File: src/rtl/gate_probe.sv
// gate_probe: walks a 2-input gate through rows 00..11, samples its
// response after SETTLE cycles per row and reports the 4-bit truth-table code.
//
// Ports:
//   clk    rising-edge clock
//   reset  asynchronous active-high reset
//   start  level-sampled run request (ignored while busy)
//   s_in   response bit from the gate under test
//   x, y   gate inputs a, b ({x,y} is the current row index)
//   code   truth table, code[m] = response for row m
//   valid  code/match complete; holds until the next accepted start
//   match  code == EXPECT, meaningful while valid
//   busy   run in progress
module gate_probe #(
  parameter int unsigned SETTLE = 1,
  parameter logic [3:0]  EXPECT = 4'b0010
) (
  input  logic       clk,
  input  logic       reset,
  input  logic       start,
  input  logic       s_in,
  output logic       x,
  output logic       y,
  output logic [3:0] code,
  output logic       valid,
  output logic       match,
  output logic       busy
);

  localparam logic [0:0] S_IDLE = 1'b0;
  localparam logic [0:0] S_RUN  = 1'b1;

  localparam logic [3:0] LAST_CNT = 4'(SETTLE - 1);

  logic [0:0] r_state;
  logic [1:0] r_m;
  logic [3:0] r_cnt;
  logic [3:0] r_code;
  logic       r_valid;
  logic       r_match;

  logic       w_run;
  logic       w_sample;
  logic       w_last_row;
  logic [3:0] w_code_nxt;

  assign w_run      = (r_state == S_RUN);
  assign w_sample   = w_run && !(r_cnt < LAST_CNT);
  assign w_last_row = (r_m == 2'd3);

  // code with the current row's bit replaced by the live response;
  // used both for the register update and the final comparison
  always_comb begin
    w_code_nxt      = r_code;
    w_code_nxt[r_m] = s_in;
  end

  always_ff @(posedge clk or posedge reset) begin
    if (reset) begin
      r_state <= S_IDLE;
      r_m     <= 2'd0;
      r_cnt   <= 4'd0;
      r_code  <= 4'd0;
      r_valid <= 1'b0;
      r_match <= 1'b0;
    end else begin
      unique case (r_state)
        S_IDLE: begin
          if (start) begin
            r_state <= S_RUN;
            r_m     <= 2'd0;
            r_cnt   <= 4'd0;
            r_code  <= 4'd0;
            r_valid <= 1'b0;
            r_match <= 1'b0;
          end
        end
        S_RUN: begin
          if (!w_sample) begin
            r_cnt <= r_cnt + 4'd1;
          end else begin
            r_code <= w_code_nxt;
            r_cnt  <= 4'd0;
            if (!w_last_row) begin
              r_m <= r_m + 2'd1;
            end else begin
              // row index returns to 00, which also parks x/y at 0
              r_m     <= 2'd0;
              r_state <= S_IDLE;
              r_valid <= 1'b1;
              r_match <= (w_code_nxt == EXPECT);
            end
          end
        end
        default: r_state <= S_IDLE;
      endcase
    end
  end

  // the row index is the gate stimulus directly: {x,y} == m
  assign x     = r_m[1];
  assign y     = r_m[0];
  assign code  = r_code;
  assign valid = r_valid;
  assign match = r_match;
  assign busy  = w_run;

endmodule

File: config.mk
export PLATFORM = ihp-sg13g2
export DESIGN_NAME = gate_probe
export DESIGN_NICKNAME = d
export VERILOG_FILES = /design/src/rtl/gate_probe.sv
export SDC_FILE = /design/constraint.sdc
export NUM_CORES = 1
export LEC_CHECK = 0
export BUFFER_PORTS_ARGS = -buffer_cell sg13g2_buf_4
export CAP_MARGIN = 20
export CORE_AREA = 18 18 81 84
export CTS_CLUSTER_SIZE = 7
export DETAILED_ROUTE_END_ITERATION = 8
export DIE_AREA = 0 0 99 102
export GPL_ROUTABILITY_DRIVEN = 0
export MAX_ROUTING_LAYER = Metal4
export PLACE_DENSITY = 0.44
export SETUP_SLACK_MARGIN = 0.3
export SKIP_LAST_GASP = 1
export SYNTH_ARGS = -nofsm -noshare
export SYNTH_HDL_FRONTEND = slang
export SYNTH_SLANG_ARGS = --single-unit
File: constraint.sdc
create_clock -name clk -period 1.2 [get_ports clk]
set_clock_uncertainty 0.05 [all_clocks]
set_input_delay 0.36 -clock clk [delete_from_list [all_inputs] [get_ports clk]]
set_output_delay 0.36 -clock clk [all_outputs]
set_load 0.02 [all_outputs]
==> results of run 1 <==
==> state kept, by name, summed over array words and instances (netlist names) <==
register	flops
r_m	2
busy	1
valid	1
code	4
match	1
==> power breakdown <==
part / internal [µW] / switching, µW
registers: 592 / 43.3
logic: 300 / 285
clock network: 52.2 / 66.0
total: 944 / 395
==> placed cells by master (no fill, tap or decap) <==
cell             Yosys  layout
sg13g2_a21o_1        1       1
sg13g2_a21oi_1       1       1
sg13g2_a22oi_1       4       4
sg13g2_nor2_1        1       1
sg13g2_inv_1         2       3
sg13g2_buf_2         0       6
sg13g2_nand2_2       1       1
sg13g2_buf_4         0      10
sg13g2_nor2_2        1       1
sg13g2_nand2_1       3       3
sg13g2_nand3_1       2       2
sg13g2_nor2b_2       0       1
sg13g2_and2_1        5       5
sg13g2_dfrbpq_2      0       9
sg13g2_nand2b_1      2       2
sg13g2_buf_8         0       2
sg13g2_buf_1         0      12
sg13g2_nor2b_1       2       1
sg13g2_or2_1         1       1
sg13g2_o21ai_1       8       8
sg13g2_nand4_1       1       1
==> what timing repair did <==
action	in CTS	in global routing
endpoints found under the setup margin	8	11
setup buffers	3	8
resized for setup	8	5
gates cloned	0	0
hold endpoints to repair	0	0
==> per-layer routing <==
metal | vias to the layer above | wire length (µm) | GRT usage, %
Metal4 | 0 | 0 | 0
Metal1 | 224 | - | -
Metal3 | 0 | 637 | 3.57
Metal5 | - | 0 | -
Metal2 | 165 | 991 | 6.02
==> metrics by stage <==
| step | total power (µW) | instances | setup WS [ps] | instance area [µm²] |
|---|---|---|---|---|
| floorplan | 942 | 45 | 428 | 806 |
| global placement | 1110 | 60 | 286 | 965 |
| detailed placement | 1110 | 60 | 284 | 965 |
| CTS | 1280 | 67 | 303 | 1040 |
| global route | 1440 | 75 | 286 | 1120 |
| finish | 1340 | 75 | 336 | 1120 |
==> worst min-delay path by stage <==
stage | endpoint | depth (start not counted) | from | slack, ps
4_1_cts | valid | 2 | valid | 260
2_1_floorplan | valid | 2 | valid | 290
3_3_place_gp | valid | 2 | valid | 250
6_report | valid | 2 | start | 300
5_1_grt | valid | 2 | start | 290
3_5_place_dp | valid | 2 | valid | 250
==> final cells by class <==
cell class | count | share of cell area, %
clock buffer | 3 | 2.43
clock inverter | 1 | 0.486
multi-input combinational | 33 | 27.9
sequential | 9 | 40.8
inverter | 2 | 0.972
timing repair buffer | 27 | 27.4
==> logic make-up (layout without fill, tap and decap cells) <==
kind of cell	after synthesis	count (layout)	share of synthesized area (%)
buf+inv	3	33	6.98
simple gates	19	19	21.2
flops	9	9	54.7
compound gates	14	14	17.1
==> parameters.txt, run 1 <==
Parameter                              Value

Finish
  Layout Area Growth over Synthesis    39.0%
  Area occupied by multi-input gates    312 µm²
  Number of diodes    0
  Fraction of final layout cells with drive strength greater than 1    40.0%
  Share of the core filled with cells    around 28%
  Area taken by flip-flops and latches    457 µm²
  Fin nets    80
  Filler cell count in the final layout    288

Worst setup path
  Type of destination of the critical path    output pin
  R2r startpoint    r_m[0]
  End of the worst register-to-register path    code[1]
  CP Launch Point    code[1]
  Family of cells with the greatest summed delay on the critical path    flip-flops
  Arrival time worst endpoint    ~450 ps
  Worst path buffer plus inverter count    1
  Capturing instance or port of the critical path    code[1]
  Worst setup path category    register to output pin
  Critical path required time    790 ps
  Maximum fanout count along the critical path    2
  Flop-to-flop setup slack    370 ps
  Type of element launching the critical path    register
  Critical path's slowest cell    sg13g2_dfrbpq_2
  WP depth    1
  Cells traversed along the worst timing path    buf_4
  Worst path max stage delay    roughly 200 ps
  Worst-case reg-to-reg path depth    5

Global route
  Vias in the first global route    413
  Global-route total usage across every layer    3.23%
  First-pass GRT wire length    2560 µm
  Final global-route overflow total    0
  Initial antenna violation count    0
  Pin count of the biggest net entering global routing    9

Route
  Number of nets with antenna violations after detailed routing    0
  Vias post-DR    roughly 390
  Detailed-route DRC error count    0
  WL/cell    21.7 µm
  Detailed-routing iteration count for the pre-antenna-repair pass    4
  DRT iter0 DRCs    20
  Post-detailed-routing wire length    about 1600 µm
  Detailed-route vias per instance    ~5.2

Yosys
  Mean instance size in the synthesized netlist    17.9 µm²
  Post-synth top area cell    sg13g2_dfrbpq_1
  Cell area after synthesis    806 µm²
  Most common cell in the netlist    sg13g2_dfrbpq_1
  Main area contributors after synthesis    sg13g2_dfrbpq_1, sg13g2_o21ai_1, sg13g2_and2_1, sg13g2_buf_16, sg13g2_a22oi_1
  Post-synthesis cell type count    17
  Count of synthesis-stage warnings from yosys    1
  Sequential fraction of the synthesis area    a little over half
  Commonest cells in the netlist    sg13g2_dfrbpq_1, sg13g2_o21ai_1, sg13g2_and2_1, sg13g2_a22oi_1, sg13g2_nand2_1
  Number of synthesized register bits    9
  Most used flip-flop cell after synthesis    sg13g2_dfrbpq_1
  Proportion of netlist area held by the largest area contributor    54.7%
  Number of nets produced by synthesis    49
  Number of instances in the synthesized netlist    45

STA
  Pins over their fanout limit    0
  Crit share post-route    72.0%
  Final Critical Period    864 ps
  Highest clock rate    1160 MHz
  Slew at the pin closest to its max-slew limit    about 180 ps
  Headroom to the max-slew limit    93.0%
  Final number of hold-violating endpoints    0
  Finish-stage setup viols    0
  Hold_ws    304 ps
  Unrepaired setup endpoints after global routing    yes
  Final Slew Violations    0
  Sum Neg Setup Slack    0 ps

Floorplanning
  Initial core utilization    20.1%
  Well Taps    0
  Top-Level Pins    13
  Core Region    roughly 4000 µm²
  Site Rows    17
  Height of the die    102 µm
  Full die area    between 10000 and 15000 µm²
  Die span in x    99 µm

Clocking
  Number of clock buffers inserted by TritonCTS    3
  Sinks on Clock Net    9
  Buffers from clock root to sink, at most    2
  CTS hold repair buffers    0
  Clock tree from TritonCTS    done
  H-tree levels    1
  Clk Latency, worst-skew pair    160 ps
  Root cell of the clock tree    sg13g2_buf_2
  Clock Pin Slew Worst Setup and Hold Paths    roughly 60 ps

Flow run
  Max Cap Violations    0

Outcome
  Run status    completed

Place
  Post-detail-place hpwl    between 1000 and 1500 µm
  Total of buffers placed on input and output ports    12

Power
  Power per cell area    1200 nW/µm²
  Peak supply drop    4.74 mV
  Leakage power    about 0.19 µW

Hold path
  HP Class    primary input to register
(Power assumes the default switching activity.)
==> run 2: changes to the inputs <==
--- a/config.mk
+++ b/config.mk
@@ -5,6 +5,7 @@
 export SDC_FILE = /design/constraint.sdc
 export NUM_CORES = 1
 export LEC_CHECK = 0
+export ABC_AREA = 1
 export BUFFER_PORTS_ARGS = -buffer_cell sg13g2_buf_4
 export CAP_MARGIN = 20
 export CORE_AREA = 18 18 81 84
@@ -13,7 +14,7 @@
 export DIE_AREA = 0 0 99 102
 export GPL_ROUTABILITY_DRIVEN = 0
 export MAX_ROUTING_LAYER = Metal4
-export PLACE_DENSITY = 0.44
+export PLACE_DENSITY = 0.46
 export SETUP_SLACK_MARGIN = 0.3
 export SKIP_LAST_GASP = 1
 export SYNTH_ARGS = -nofsm -noshare
==> constraint.sdc (replaced) <==
create_clock -name clk -period 0.8 [get_ports clk]
set_clock_uncertainty 0.05 [all_clocks]
set_input_delay 0.24 -clock clk [delete_from_list [all_inputs] [get_ports clk]]
set_output_delay 0.24 -clock clk [all_outputs]
set_load 0.02 [all_outputs]
==> parameters.txt, run 2 <==
Parameter                              Value

Outcome
  Run status    complete, but fails checks (was completed)
  Violated checks    negative setup slack

Clocking
  Number of clock buffers inserted by TritonCTS    3 (unchanged)
  Root cell of the clock tree    sg13g2_buf_2 (unchanged)
  Buffers from clock root to sink, at most    2 (unchanged)
  CTS hold repair buffers    0 (unchanged)
  H-tree levels    1 (unchanged)
  Clock tree from TritonCTS    done (unchanged)
  Clk Latency, worst-skew pair    160 ps (about the same)
  Sinks on Clock Net    9 (unchanged)
  Clock Pin Slew Worst Setup and Hold Paths    60 ps (about the same)

Finish
  Area occupied by multi-input gates    403 µm² (was 312 µm²)
  Most used cells in the layout excluding fill and tap cells    sg13g2_buf_8, sg13g2_buf_1, sg13g2_nand2_2, sg13g2_dfrbpq_2 (was sg13g2_buf_1, sg13g2_buf_4, sg13g2_dfrbpq_2, sg13g2_o21ai_1, sg13g2_buf_2)
  Layout Area Growth over Synthesis    70.0% (was 39.0%)
  Area taken by flip-flops and latches    457 µm² (unchanged)
  Non-Filler Instances    95 (was 75)
  Most common cell after layout, fill and taps aside    sg13g2_buf_8 (was sg13g2_buf_1)
  Fin nets    100 (was 80)
  Largest register FFs    4 (unchanged)
  Filler cell count in the final layout    263 (was 288)
  Number of diodes    0 (unchanged)
  Fraction of final layout cells with drive strength greater than 1    63.2% (was 40.0%)

Floorplanning
  Initial core utilization    22.0% (was 20.1%)
  Well Taps    0 (unchanged)
  Height of the die    102 µm (unchanged)
  Full die area    10100 µm² (unchanged)
  Top-Level Pins    13 (unchanged)
  Die span in x    99 µm (unchanged)
  Core Region    4010 µm² (unchanged)
  Site Rows    17 (unchanged)

Global route
  Pin count of the biggest net entering global routing    9 (unchanged)
  Vias in the first global route    476 (was 413)
  Final global-route overflow total    0 (unchanged)
  Initial antenna violation count    0 (unchanged)
  First-pass GRT wire length    2910 µm (was 2560 µm)
  Global-route total usage across every layer    3.87% (was 3.23%)

Worst setup path
  Type of element launching the critical path    register (unchanged)
  Type of destination of the critical path    output pin (unchanged)
  Flop-to-flop setup slack    -40 ps (was 370 ps)
  Critical path required time    510 ps (was 790 ps)
  Maximum fanout count along the critical path    3 (was 2)
  End of the worst register-to-register path    match (was code[1])
  R2r startpoint    r_m[1] (was r_m[0])
  Worst-case reg-to-reg path depth    7 (was 5)
  Worst setup path category    register to output pin (unchanged)
  Arrival time worst endpoint    550 ps (was 450 ps)

Power
  Power per cell area    1890 nW/µm² (was 1200 nW/µm²)
  Leakage power    0.170 µW (was 0.185 µW)
  Peak supply drop    7.24 mV (was 4.74 mV)

Place
  Pre-CTS worst setup slack    -26.9 ps (was 284 ps)
  Total of buffers placed on input and output ports    12 (unchanged)
  Placed cells    78 (was 60)
  Post-detail-place hpwl    1310 µm (was 1170 µm)

Route
  Wire length the detailed router placed on Metal2    1100 µm (was 991 µm)
  Detailed-route vias per instance    4.79 (was 5.19)
  Metal3 Routed Length    730 µm (was 637 µm)
  Post-detailed-routing wire length    1840 µm (was 1630 µm)
  Number of nets with antenna violations after detailed routing    0 (unchanged)
  WL/cell    19.4 µm (was 21.7 µm)
  Detailed-routing iteration count for the pre-antenna-repair pass    2 (was 4)
  Detailed-route DRC error count    0 (unchanged)
  DRT iter0 DRCs    29 (was 20)
  Vias post-DR    455 (was 389)
  WL Metal4    4 µm (was 0 µm)

Yosys
  Proportion of netlist area held by the largest area contributor    49.9% (was 54.7%)
  Number of nets produced by synthesis    62 (was 49)
  Post-synth top area cell    sg13g2_dfrbpq_1 (unchanged)
  Main area contributors after synthesis    sg13g2_dfrbpq_1, sg13g2_nand2_1, sg13g2_nor2_1, sg13g2_buf_16, sg13g2_inv_1 (was sg13g2_dfrbpq_1, sg13g2_o21ai_1, sg13g2_and2_1, sg13g2_buf_16, sg13g2_a22oi_1)
  Most used flip-flop cell after synthesis    sg13g2_dfrbpq_1 (unchanged)
  Cell area after synthesis    884 µm² (was 806 µm²)
  Post-synthesis cell type count    16 (was 17)
  Count of synthesis-stage warnings from yosys    1 (unchanged)
  Most common cell in the netlist    sg13g2_nand2_1 (was sg13g2_dfrbpq_1)
  Sequential fraction of the synthesis area    49.9% (was 54.7%)
  Commonest cells in the netlist    sg13g2_nand2_1, sg13g2_dfrbpq_1, sg13g2_inv_1, sg13g2_nor2_1, sg13g2_nand2_2 (was sg13g2_dfrbpq_1, sg13g2_o21ai_1, sg13g2_and2_1, sg13g2_a22oi_1, sg13g2_nand2_1)
  Mean instance size in the synthesized netlist    15.2 µm² (was 17.9 µm²)
  Number of instances in the synthesized netlist    58 (was 45)
  Number of synthesized register bits    9 (unchanged)

STA
  Final number of hold-violating endpoints    0 (unchanged)
  Final Critical Period    about 840 ps
  Pins over their fanout limit    0 (unchanged)
  Slew at the pin closest to its max-slew limit    87.8 ps (was 175 ps)
  Highest clock rate    1190 MHz
  Hold_ws    210 ps (was 304 ps)
  Sum Neg Setup Slack    -122 ps (was 0 ps)
  Final Slew Violations    0 (unchanged)
  Unrepaired setup endpoints after global routing    yes (unchanged)
  Headroom to the max-slew limit    96.5% (was 93.0%)
  Crit share post-route    105%
  Finish-stage setup viols    4 (was 0)
  Min setup slack post-route    -39.0 ps (was 336 ps)

Hold path
  HP Class    primary input to async pin (was primary input to register)

Flow run
  Max Cap Violations    0 (unchanged)
[run 2: cell types whose count changed in the layout (fill, tap and decap cells not counted), moves of 4 or more]
cell	delta
sg13g2_nand2_2	+10
sg13g2_and2_1	-5
sg13g2_buf_8	+14
sg13g2_buf_4	-6
sg13g2_o21ai_1	-5
sg13g2_nor2_2	+5
sg13g2_a22oi_1	-4
[run 2: logic make-up (layout without fill, tap and decap cells)]
logic type | count (synthesis) | after routing | synth area share (%)
compound gates | 7 | 7 | 8.01
buf+inv | 10 | 47 | 11.3
flops | 9 | 9 | 49.9
simple gates | 32 | 32 | 30.8
[run 2: metrics by stage]
stage	power [µW]	util, %	instance area, µm²
CTS	2500	33.3	1340
global placement	1990	28.3	1130
floorplan	1630	-	916
global route	3030	37.5	1500
finish	2840	37.5	1500
detailed placement	1990	28.3	1130
[run 2: what timing repair did]
item / 4_1_cts / 5_1_grt
pin swaps: 5 / 4
resized for setup: 21 / 17
endpoints found under the setup margin: 18 / 18
setup buffers: 8 / 5
[run 2: metal layers]
layer | vias to the layer above | share of wire [%] | GRT usage, %
Metal5 | - | 0 | -
Metal4 | 0 | 0.22 | 0
Metal3 | 2 | 40 | 4.57
Metal2 | 192 | 60 | 6.86
Metal1 | 261 | - | -
[run 2: worst max path at each step]
stage / startpoint / end / cells after the start
global route: r_m[1] / code[0] / 7
floorplan: r_m[0] / match / 7
finish: r_m[1] / x / 2
global placement: r_m[1] / code[2] / 6
CTS: r_m[0] / y / 2
detailed placement: r_m[0] / match / 8
[run 2: cell type report]
type	instances	area share, %
multi-input cells	39	26.8
repair buffers	34	36.0
inverters	9	4.59
flip-flops and latches	9	30.4
clock inverters	1	0.362
clock buffers	3	1.81
[run 2: report_power, final]
part	switching, µW	internal [µW]
Combinational	650	965
Sequential	136	911
Clock	99.4	78.3
[run 2: worst max-delay path, cell delays in order, from the launching register on]
cell and delay (ps):
sg13g2_dfrbpq_2 230, sg13g2_buf_8 90, sg13g2_buf_8 70
